### src/rtl/msu_axis_harness.sv
// AXI-stream harness around the msu core: loads one job, unloads the result, reports done or a coded error.
// Optional watchdog is enabled by defining MSU_AXIS_TIMEOUT_EN.
//
// state   | meaning
// IDLE    | waiting for start
// ARM     | one-cycle MSU kick, input size checked
// SEND    | streaming msu_in beats to the core
// AWAIT   | waiting for start_xfer, output size checked
// RECV    | capturing result beats into msu_out
// DONE    | one-cycle completion pulse
// ERROR   | holds coded error until start or reset
module msu_axis_harness #(
  parameter int AXI_LEN         = 32,
  parameter int IN_XFERS        = 8,
  parameter int OUT_XFERS       = 12,
  parameter int XFER_SIZE_WIDTH = 32,
  parameter int TIMEOUT_CYCLES  = 4096
) (
  input  logic                                 clk,
  input  logic                                 reset,
  input  logic                                 start,
  input  logic [IN_XFERS-1:0][AXI_LEN-1:0]     msu_in,
  output logic [OUT_XFERS-1:0][AXI_LEN-1:0]    msu_out,
  output logic                                 valid,
  output logic                                 error,
  output logic [1:0]                           err_code,
  output logic                                 busy,
  output logic [15:0]                          job_count,
  output logic                                 ap_start,
  input  logic                                 start_xfer,
  output logic                                 s_axis_tvalid,
  output logic                                 s_axis_tlast,
  output logic [AXI_LEN-1:0]                   s_axis_tdata,
  input  logic                                 s_axis_tready,
  input  logic [XFER_SIZE_WIDTH-1:0]           s_axis_xfer_size_in_bytes,
  input  logic                                 m_axis_tvalid,
  input  logic [AXI_LEN-1:0]                   m_axis_tdata,
  output logic                                 m_axis_tready,
  input  logic [XFER_SIZE_WIDTH-1:0]           m_axis_xfer_size_in_bytes
);

  localparam int IW = (IN_XFERS > 1) ? $clog2(IN_XFERS) : 1;
  localparam int OW = (OUT_XFERS > 1) ? $clog2(OUT_XFERS) : 1;
  localparam logic [IW-1:0] IN_LAST  = IW'(IN_XFERS - 1);
  localparam logic [OW-1:0] OUT_LAST = OW'(OUT_XFERS - 1);
  localparam logic [XFER_SIZE_WIDTH-1:0] IN_BYTES  = XFER_SIZE_WIDTH'(IN_XFERS * AXI_LEN / 8);
  localparam logic [XFER_SIZE_WIDTH-1:0] OUT_BYTES = XFER_SIZE_WIDTH'(OUT_XFERS * AXI_LEN / 8);

  typedef enum logic [2:0] {
    S_IDLE, S_ARM, S_SEND, S_AWAIT, S_RECV, S_DONE, S_ERROR
  } state_t;

  state_t        state, state_nxt;
  logic [1:0]    code_nxt;
  logic [IW-1:0] in_idx;
  logic [OW-1:0] out_idx;
  logic          send_beat, recv_beat;
  logic          wd_expired;

  assign send_beat = (state == S_SEND) && s_axis_tready;
  assign recv_beat = (state == S_RECV) && m_axis_tvalid;

`ifdef MSU_AXIS_TIMEOUT_EN
  logic [31:0] wdog;
  logic        wd_active;

  assign wd_active  = (state == S_SEND) || (state == S_AWAIT) || (state == S_RECV);
  assign wd_expired = wd_active && (wdog == 32'(TIMEOUT_CYCLES - 1));

  // Any sign of progress restarts the window.
  always_ff @(posedge clk) begin
    if (reset || !wd_active || (state_nxt != state) || send_beat || recv_beat)
      wdog <= '0;
    else
      wdog <= wdog + 32'd1;
  end
`else
  localparam int unused_timeout = TIMEOUT_CYCLES;
  assign wd_expired = 1'b0;
`endif

  always_ff @(posedge clk) begin
    if (reset) begin
      state    <= S_IDLE;
      err_code <= 2'd0;
    end else begin
      state    <= state_nxt;
      err_code <= code_nxt;
    end
  end

  always_comb begin
    state_nxt = state;
    code_nxt  = err_code;
    case (state)
      S_IDLE:  if (start) state_nxt = S_ARM;
      S_ARM: begin
        if (s_axis_xfer_size_in_bytes != IN_BYTES) begin
          state_nxt = S_ERROR;
          code_nxt  = 2'd1;
        end else begin
          state_nxt = S_SEND;
        end
      end
      S_SEND:  if (send_beat && (in_idx == IN_LAST)) state_nxt = S_AWAIT;
      S_AWAIT: begin
        if (start_xfer) begin
          if (m_axis_xfer_size_in_bytes != OUT_BYTES) begin
            state_nxt = S_ERROR;
            code_nxt  = 2'd2;
          end else begin
            state_nxt = S_RECV;
          end
        end
      end
      S_RECV:  if (recv_beat && (out_idx == OUT_LAST)) state_nxt = S_DONE;
      S_DONE:  state_nxt = start ? S_ARM : S_IDLE;
      S_ERROR: if (start) state_nxt = S_ARM;
      default: state_nxt = S_IDLE;
    endcase
    // Expiry loses to a beat or a regular transition in the same cycle.
    if (wd_expired && (state_nxt == state) && !send_beat && !recv_beat) begin
      state_nxt = S_ERROR;
      code_nxt  = 2'd3;
    end
    if (state_nxt == S_ARM) code_nxt = 2'd0;
  end

  always_comb begin
    ap_start      = (state == S_ARM);
    s_axis_tvalid = (state == S_SEND);
    s_axis_tlast  = (state == S_SEND) && (in_idx == IN_LAST);
    s_axis_tdata  = msu_in[in_idx];
    m_axis_tready = (state == S_RECV);
    valid         = (state == S_DONE);
    error         = (state == S_ERROR);
    busy          = !((state == S_IDLE) || (state == S_DONE) || (state == S_ERROR));
  end

  // Indices wrap on the last beat so they always address a real element.
  always_ff @(posedge clk) begin
    if (reset) begin
      in_idx    <= '0;
      out_idx   <= '0;
      job_count <= 16'd0;
    end else begin
      if (state_nxt == S_ARM) begin
        in_idx  <= '0;
        out_idx <= '0;
      end else begin
        if (send_beat) in_idx <= (in_idx == IN_LAST) ? '0 : in_idx + 1'b1;
        if (recv_beat) out_idx <= (out_idx == OUT_LAST) ? '0 : out_idx + 1'b1;
      end
      if (state_nxt == S_DONE) job_count <= job_count + 16'd1;
    end
  end

  // Result storage deliberately survives reset.
  always_ff @(posedge clk) begin
    if (recv_beat) msu_out[out_idx] <= m_axis_tdata;
  end

endmodule

### config.mk
export PLATFORM = ihp-sg13g2
export DESIGN_NAME = msu_axis_harness
export DESIGN_NICKNAME = d
export VERILOG_FILES = /design/src/rtl/msu_axis_harness.sv
export SDC_FILE = /design/constraint.sdc
export NUM_CORES = 1
export LEC_CHECK = 0
export BUFFER_PORTS_ARGS = -buffer_cell sg13g2_buf_1
export CAP_MARGIN = 10
export CORE_MARGIN = 20
export CORE_UTILIZATION = 51
export CTS_BUF_LIST = sg13g2_buf_8
export DETAILED_ROUTE_END_ITERATION = 12
export MAX_ROUTING_LAYER = Metal4
export PLACE_DENSITY = 0.86
export SETUP_SLACK_MARGIN = 0.3
export SLEW_MARGIN = 20
export SYNTH_ARGS = -nofsm -noshare
export SYNTH_HDL_FRONTEND = slang
export SYNTH_SLANG_ARGS = --single-unit
### constraint.sdc
create_clock -name clk -period 1.7 [get_ports clk]
set_input_delay 0.085 -clock clk [delete_from_list [all_inputs] [get_ports clk]]
set_output_delay 0.085 -clock clk [all_outputs]
set_load 0.03 [all_outputs]
==> results.toml, run 1 <==
[cells_and_area]
fill_cells = 2594
utilization_pct = 70.5
final_cell_mix = "buf_1 (850), mux2_1 (418), tiehi (412), dfrbpq_1 (408), buf_8 (102)"
final_common_cell = "buf_1"
drive_above_1_share_pct = 8.48
layout.nets = 2880
syn_to_final_growth_pct = 35.1
num_antenna_cells = 0

[worst_setup_path]
cpPeakStageDelay_ps = 190
critPathKind = "reg -> reg"
cp-start-kind = "register"
worstSetupEndpointType = "register"
cp.arrival_ps = 1530
path_cells = "buf_1, nor2b_1, nand2b_2, nor2_2, buf_2, buf_8, buf_4, mux2_1"
slowest_stage = "dfrbpq_1"
crit_fanout = 6
critPathRequiredTime_ps = 1880

[drt]
vias = 14300
routed_via_density = 5.65
wl_per_cell_um = 39.0
wl_metal2_um = 50700
route.metal4.wl_um = 4710
wl_um = 98400
metal3_length_um = 43000
drtAntennaViolNets = 0
drt_iter0_drc = 1006
firstDrtPassIters = 5
drc = 0

[sta]
rsz0062_at_grt = "true"
finalSetupViolCount = 0
skew_ps = 12.3
layout_setup_ws_ps = 348
setup-tns-final_ps = 0
tightest_slew_ps = 288
finalHoldViolCount = 0
period_minus_slack_ps = 1350
maxSlewHeadroom_pct = 88.5
drv_fanout = 0
fmax_mhz = 740
finalCritPeriodShare_pct = 79.5
slew_viol_final = 0

[cts]
cts_buffer_depth = 3
clkTransAtPathRegs_ps = 30
cts_buffers = 61
hold_buffers = 0
clock-sinks = 412
cts_max_level = 3
clock_latency_ps = 300
clockRootBuffer = "buf_8"
cts_tree = "done"

[run]
cap_violations = 0

[yosys]
syn_avg_cell_area_um2 = 28.2
syn_inst = 1176
synth_seq_cells = 412
synth.distinct_cells = 32
synth_warnings = 1
netlist_area_um2 = 33100
ys_seq_area_share_pct = 60.9

[grt]
grt_max_degree = 9
antenna_found_initial = 0
grt_pass1_vias = 14700
grt.overflow.total = 0
track_usage_pct = 19.4
grt_pass1_wl_um = 134000

[pwr]
peakVddDrop_mv = 8.10
p_per_area_nw_per_um2 = 469
leakage_nw = 1500

[floorplanning]
die_h_um = 295
taps = 0
fp-row-count = 66
initial_core_util_pct = 52.2
boundaryPins = 799
dieWidth_um = 295
core_um2 = 63500
fp.dieArea_um2 = 86900

[placed_design]
place_ws_ps = -22.0
io_buffers = 798
place_congestion = 0.959
place_hpwl_um = 82700

[min_path]
min_path_type = "in -> reg"

[status]
status = "finished, final reports clean"
## state kept, by name, indices dropped and copies added (netlist names)
| name | cells |
|---|---|
| err_code | 2 |
| in_idx | 3 |
| out_idx | 4 |
| job_count | 16 |
| state | 3 |
| msu_out | 384 |
## worst max-delay path: cells and delay by family, from the launching register on
family / cells / cell delay [ps]
and+or+nand+nor: 3 / 420
DFF: 1 / 190
buffers and inverters: 4 / 460
muxes: 1 / 160
## layer usage
layer / global-route usage, % / share of wire [%]
Metal5: - / 0
Metal4: 1.02 / 4.8
Metal2: 34.8 / 52
Metal3: 21.8 / 44
## final cells by class
class | count | area (um2) | share of cell area, %
Sequential cell | 412 | 20200 | 45.1
Multi-Input combinational cell | 642 | 11700 | 26.1
Timing Repair Buffer | 980 | 8280 | 18.5
Tie cell | 412 | 2990 | 6.68
Clock buffer | 65 | 1530 | 3.43
Inverter | 13 | 70.8 | 0.158
Clock inverter | 1 | 10.9 | 0.0243
## timing repair
| action | 4_1_cts | 5_1_grt |
|---|---|---|
| resized for setup | 64 | 72 |
| hold endpoints to repair | 0 | 0 |
| pin swaps | 6 | 8 |
| endpoints found under the setup margin | 314 | 314 |
| setup buffers | 15 | 20 |
## worst paths after layout
kind	end	startpoint	cells past startpoint	slack, ps
setup / recovery	msu_out[254]$_DFFE_PP_	out_idx[2]$_SDFFE_PP0P_	8	350
hold / removal	msu_out[336]$_DFFE_PP_	m_axis_tdata[16]	2	40
setup reg to reg	msu_out[254]$_DFFE_PP_	out_idx[2]$_SDFFE_PP0P_	8	350
hold reg to reg	err_code[0]$_SDFFE_PP0P_	err_code[0]$_SDFFE_PP0P_	2	310
## through the flow
step | total power, W | instances | hold slack, ps | area [um2]
global placement | 0.0158 | 2423 | 293 | 42200
global route | 0.0214 | 2525 | 8.26 | 44700
finish | 0.0210 | 2525 | 40.4 | 44700
detailed placement | 0.0159 | 2424 | 301 | 42200
floorplan | 0.0151 | 1587 | 214 | 36100
CTS | 0.0209 | 2505 | 10.8 | 44100
## report_power, final
group	internal (W)	total [W]	switching, W
logic	0.000746	0.00194	0.00119
clock network	0.00282	0.00516	0.00234
registers	0.0137	0.0139	0.000168
total	0.0173	0.0210	0.00371
## cells in the mapped netlist, drive strengths merged
| library cell | n | area share, % |
|---|---|---|
| tiehi | 1 | 0.022 |
| inv | 13 | 0.21 |
| or2 | 2 | 0.055 |
| nand2 | 11 | 0.24 |
| nand3 | 10 | 0.27 |
| a21oi | 12 | 0.33 |
| mux2 | 419 | 23 |
| or4 | 3 | 0.13 |
| nor4 | 20 | 0.76 |
| and4 | 2 | 0.088 |
| nor2b | 9 | 0.25 |
| and2 | 4 | 0.11 |
| o21ai | 9 | 0.25 |
| or3 | 4 | 0.15 |
| dfrbpq | 412 | 61 |
| xnor2 | 5 | 0.22 |
| a221oi | 1 | 0.044 |
| xor2 | 9 | 0.39 |
| a21o | 1 | 0.038 |
| nand4 | 9 | 0.30 |
| mux4 | 64 | 7.4 |
| nand2b | 8 | 0.24 |
| nor3 | 6 | 0.16 |
| nor2 | 32 | 0.79 |
| buf | 108 | 3.6 |
| nand3b | 2 | 0.077 |
## logic make-up (layout without fill, tap and decap cells)
logic type / count (synthesis) / after routing / share of synthesized area (%)
muxes: 483 / 483 / 30.3
DFF: 412 / 412 / 60.9
and+or+nand+nor: 122 / 122 / 3.61
buffers and inverters: 121 / 1059 / 3.86
AOI/OAI and AO/OA: 23 / 23 / 0.657
xor gates and xnor gates: 14 / 14 / 0.613
other: 1 / 412 / 0.0219
No activity file was read; power rests on OpenSTA's default activity.
==> inputs of run 2 (changes only) <==
--- a/config.mk
+++ b/config.mk
@@ -8,11 +8,11 @@
 export BUFFER_PORTS_ARGS = -buffer_cell sg13g2_buf_1
 export CAP_MARGIN = 10
 export CORE_MARGIN = 20
-export CORE_UTILIZATION = 51
+export CORE_UTILIZATION = 46
 export CTS_BUF_LIST = sg13g2_buf_8
 export DETAILED_ROUTE_END_ITERATION = 12
 export MAX_ROUTING_LAYER = Metal4
-export PLACE_DENSITY = 0.86
+export PLACE_DENSITY = 0.82
 export SETUP_SLACK_MARGIN = 0.3
 export SLEW_MARGIN = 20
 export SYNTH_ARGS = -nofsm -noshare
==> constraint.sdc (replaced) <==
create_clock -name clk -period 1.24 [get_ports clk]
set_input_delay 0.062 -clock clk [delete_from_list [all_inputs] [get_ports clk]]
set_output_delay 0.062 -clock clk [all_outputs]
set_load 0.03 [all_outputs]
==> results.toml, run 2 (same netlist as run 1, synthesis figures left out) <==
[status]
status = "complete, but fails checks"
violations = "setup timing"

[pwr]
p_per_area_nw_per_um2 = 601
leakage_nw = 1840
peakVddDrop_mv = 24.1

[floorplanning]
fp-row-count = 70
dieWidth_um = 308
die_h_um = 308
taps = 0
initial_core_util_pct = 46.7
core_um2 = 70900
boundaryPins = 799
fp.dieArea_um2 = 95100

[worst_setup_path]
worstSetupEndpointType = "output pin"
critPathRequiredTime_ps = 1180
critPathKind = "reg -> out"
cp.arrival_ps = 1300
cp-start-kind = "register"
crit_fanout = 8

[drt]
drc = 0
drt_iter0_drc = 897
wl_um = 102000
wl_per_cell_um = 38.6
vias = 14700
firstDrtPassIters = 5
routed_via_density = 5.54
drtAntennaViolNets = 0

[sta]
maxSlewHeadroom_pct = 88.0
skew_ps = 12.3
rsz0062_at_grt = "true"
fmax_mhz = 733
drv_fanout = 0
slew_viol_final = 0
finalCritPeriodShare_pct = 110
layout_setup_ws_ps = -124
tightest_slew_ps = 302
finalSetupViolCount = 297
period_minus_slack_ps = 1360
finalHoldViolCount = 0
hold_slack_ps = 42.0
setup-tns-final_ps = -13150

[cts]
clockRootBuffer = "buf_8"
cts_max_level = 3
cts_tree = "done"
clkTransAtPathRegs_ps = 40
clock_latency_ps = 320
clock-sinks = 412
cts_buffer_depth = 3
cts_buffers = 61

[cells_and_area]
drive_above_1_share_pct = 12.9
final_common_cell = "buf_1"
largest_reg_flops = 384
num_antenna_cells = 0
top_register = "msu_out"
final_cell_mix = "buf_1 (864), tiehi (412), mux2_1 (410), dfrbpq_1 (403), buf_8 (158)"
fill_cells = 2898
layoutNonFillerInstCount = 2648
reg.largest.list = "msu_out: 384 flops, job_count: 16 flops, out_idx: 4 flops"
layout.nets = 3002
fin_area_um2 = 48700
syn_to_final_growth_pct = 47.0

[placed_design]
dp.cells = 2455
io_buffers = 798
placed_area_um2 = 43300
place_hpwl_um = 81300
place_ws_ps = -181
place_congestion = 0.952

[grt]
grt_max_degree = 9
grt.overflow.total = 0
track_usage_pct = 18.1
grt_pass1_vias = 15200
grt_pass1_wl_um = 137000
antenna_found_initial = 0

[run]
cap_violations = 0

[min_path]
min_path_type = "in -> reg"
## run 2: cell types whose count changed in the layout (fill, tap and decap cells not counted), sizes merged
cell,before,now
dlygate4sd3,0,21
buf,1045,1147
## run 2: per-stage QoR
stage | util (%) | total power, W
final | 68.7 | 0.0292
after global routing | 68.7 | 0.0299
after CTS | 67.0 | 0.0291
after detailed placement | 61.1 | 0.0217
after global placement | 61.0 | 0.0217
after floorplan | - | 0.0207
## run 2: cell type report
type,count,area (um2),share of cell area [%]
clock buffers,66,1560,3.20
clock inverters,1,5.44,0.0112
inverters,13,72.6,0.149
multi-input cells,642,11800,24.3
flip-flops and latches,412,20200,41.5
tie cells,412,2990,6.14
repair buffers,1102,12000,24.7
## run 2: per-layer routing
layer	wire length [um]	share of wire (%)	vias to the layer above	GRT usage, %
Metal1	-	-	7211	-
Metal2	51700	51	6945	31.5
Metal3	44500	44	518	20.7
Metal4	5900	5.8	0	1.51
Metal5	0	0	-	-
## run 2: path summary, 6_finish.rpt
check | to | slack (ps) | from | depth (start not counted)
hold / removal | msu_out[332]$_DFFE_PP_ | 40 | m_axis_tdata[12] | 2
hold reg to reg | err_code[0]$_SDFFE_PP0P_ | 310 | err_code[0]$_SDFFE_PP0P_ | 2
setup reg to reg | msu_out[209]$_DFFE_PP_ | -100 | state[1]$_SDFF_PP0_ | 8
setup / recovery | s_axis_tdata[7] | -120 | in_idx[0]$_SDFFE_PP0P_ | 6
## run 2: timing repair
action	4_1_cts	5_1_grt
pin swaps	22	18
hold buffers	19	2
endpoints found under the hold margin	58	3
cloned	0	0
setup buffers	62	43
resized for setup	240	81
setup endpoints to repair	451	451
## run 2: critical path: stages, from the launching register on
cell and delay (ps):
dfrbpq_1 190, buf_8 110, buf_16 90, buf_4 120
mux4_1 240, mux2_1 120, buf_4 100
## run 2: power by group
part,switching (W),total [W],internal [W]
logic,0.00167,0.00295,0.00127
clock network,0.00335,0.00727,0.00392
registers,0.000248,0.0190,0.0188
total,0.00528,0.0292,0.0240
==> inputs of run 3 (changes only) <==
--- a/config.mk
+++ b/config.mk
@@ -14,7 +14,9 @@
 export MAX_ROUTING_LAYER = Metal4
 export PLACE_DENSITY = 0.82
 export SETUP_SLACK_MARGIN = 0.3
+export SKIP_CTS_REPAIR_TIMING = 1
 export SLEW_MARGIN = 20
 export SYNTH_ARGS = -nofsm -noshare
 export SYNTH_HDL_FRONTEND = slang
 export SYNTH_SLANG_ARGS = --single-unit
+export TNS_END_PERCENT = 1
==> results.toml, run 3 (same netlist as run 1, synthesis figures left out) <==
[worst_setup_path]
ff2ff_setup_slack_ps = -50
cp.arrival_ps = 1280
r2r.worst_path.cells = 8
critPathRequiredTime_ps = 1180
crit_fanout = 6
reg2reg_from = "out_idx[3]$_SDFFE_PP0P_"
crit_path_start = "in_idx[0]$_SDFFE_PP0P_"
cp-start-kind = "register"
worstSetupEndpointType = "output pin"
crit_end = "s_axis_tdata[29]"
r2r-end = "job_count[5]$_SDFFE_PP0P_"
critPathKind = "reg -> out"

[cells_and_area]
drive_above_1_share_pct = 9.79
layout.nets = 2897
reg.largest.list = "msu_out: 384 flops, job_count: 16 flops, out_idx: 4 flops"
final_cell_mix = "buf_1 (832), mux2_1 (418), tiehi (412), dfrbpq_1 (410), buf_8 (124)"
syn_to_final_growth_pct = 38.2
largest_reg_flops = 384
layoutNonFillerInstCount = 2543
register_area_um2 = 20200
final_common_cell = "buf_1"
top_register = "msu_out"
multi_input_area_um2 = 11700
fill_cells = 3171
num_antenna_cells = 0

[floorplanning]
boundaryPins = 799
fp-row-count = 70
fp.dieArea_um2 = 95100
dieWidth_um = 308
initial_core_util_pct = 46.7
die_h_um = 308
core_um2 = 70900
taps = 0

[run]
cap_violations = 0

[cts]
cts_max_level = 3
clkTransAtPathRegs_ps = 40
clock-sinks = 412
cts_buffers = 61
cts_buffer_depth = 3
cts_tree = "done"
clock_latency_ps = 320
clockRootBuffer = "buf_8"

[sta]
fmax_mhz = 744
finalHoldViolCount = 0
period_minus_slack_ps = 1340
tightest_slew_ps = 269
rsz0062_at_grt = "true"
layout_setup_ws_ps = -105
maxSlewHeadroom_pct = 89.3
skew_ps = 21.8
slew_viol_final = 0
setup-tns-final_ps = -5140
finalCritPeriodShare_pct = 108
finalSetupViolCount = 189
drv_fanout = 0
hold_slack_ps = 38.6

[drt]
route.metal4.wl_um = 4040
drt_iter0_drc = 746
wl_per_cell_um = 38.4
wl_metal2_um = 51200
wl_um = 97600
routed_via_density = 5.48
drc = 0
vias = 13900
firstDrtPassIters = 5
metal3_length_um = 42300
drtAntennaViolNets = 0

[placed_design]
io_buffers = 798
place_congestion = 0.932
dp.cells = 2459
place_ws_ps = -195
place_hpwl_um = 83200

[pwr]
power_w = 0.0289
leakage_nw = 1920
p_per_area_nw_per_um2 = 630
peakVddDrop_mv = 17.5

[status]
status = "complete, but fails checks"
violations = "setup timing"

[grt]
grt_pass1_wl_um = 134000
antenna_found_initial = 0
grt_pass1_vias = 14800
grt.overflow.total = 0
grt_max_degree = 9
track_usage_pct = 17.6

[min_path]
min_path_type = "in -> reg"
==> run 3: critical path, stage by stage, from the launching register on <==
cell and delay [ps]:
dfrbpq_2 220, buf_4 140, buf_8 110, mux4_1 230, mux2_1 150, buf_2 130
==> run 3: final cells by class <==
type,count,share of cell area [%]
Sequential cell,412,44.1
Multi-Input combinational cell,642,25.6
Timing Repair Buffer,997,20.3
Tie cell,412,6.53
Clock buffer,65,3.35
Inverter,13,0.155
Clock inverter,2,0.0317
==> run 3: per-stage QoR <==
stage	cell area, um2	utilization [%]
final	45800	64.6
after global routing	45800	64.6
after CTS	44900	63.3
after detailed placement	43300	61.1
after global placement	43300	61.1
after floorplan	36100	-
==> run 3: how the worst min path moves through the flow <==
| stage | slack (ps) | endpoint | cells after the start | from |
|---|---|---|---|---|
| finish | 40 | msu_out[35]$_DFFE_PP_ | 2 | m_axis_tdata[3] |
| global route | 0.4 | msu_out[8]$_DFFE_PP_ | 2 | m_axis_tdata[8] |
| CTS | -20 | msu_out[371]$_DFFE_PP_ | 2 | m_axis_tdata[19] |
| detailed placement | 300 | err_code[1]$_SDFFE_PP0P_ | 2 | err_code[1]$_SDFFE_PP0P_ |
| global placement | 290 | err_code[1]$_SDFFE_PP0P_ | 2 | err_code[1]$_SDFFE_PP0P_ |
| floorplan | 190 | msu_out[10]$_DFFE_PP_ | 1 | m_axis_tdata[10] |
==> run 3: where the power goes <==
group          switching (W)  internal, W
registers           0.000246       0.0188
logic                0.00164      0.00108
clock network        0.00326      0.00386
==> run 3: routing by layer <==
metal   global-route usage (%)  share of wire [%]
Metal4                   0.950                4.1
Metal2                    31.6                 52
Metal5                       -                  0
Metal3                    19.8                 43
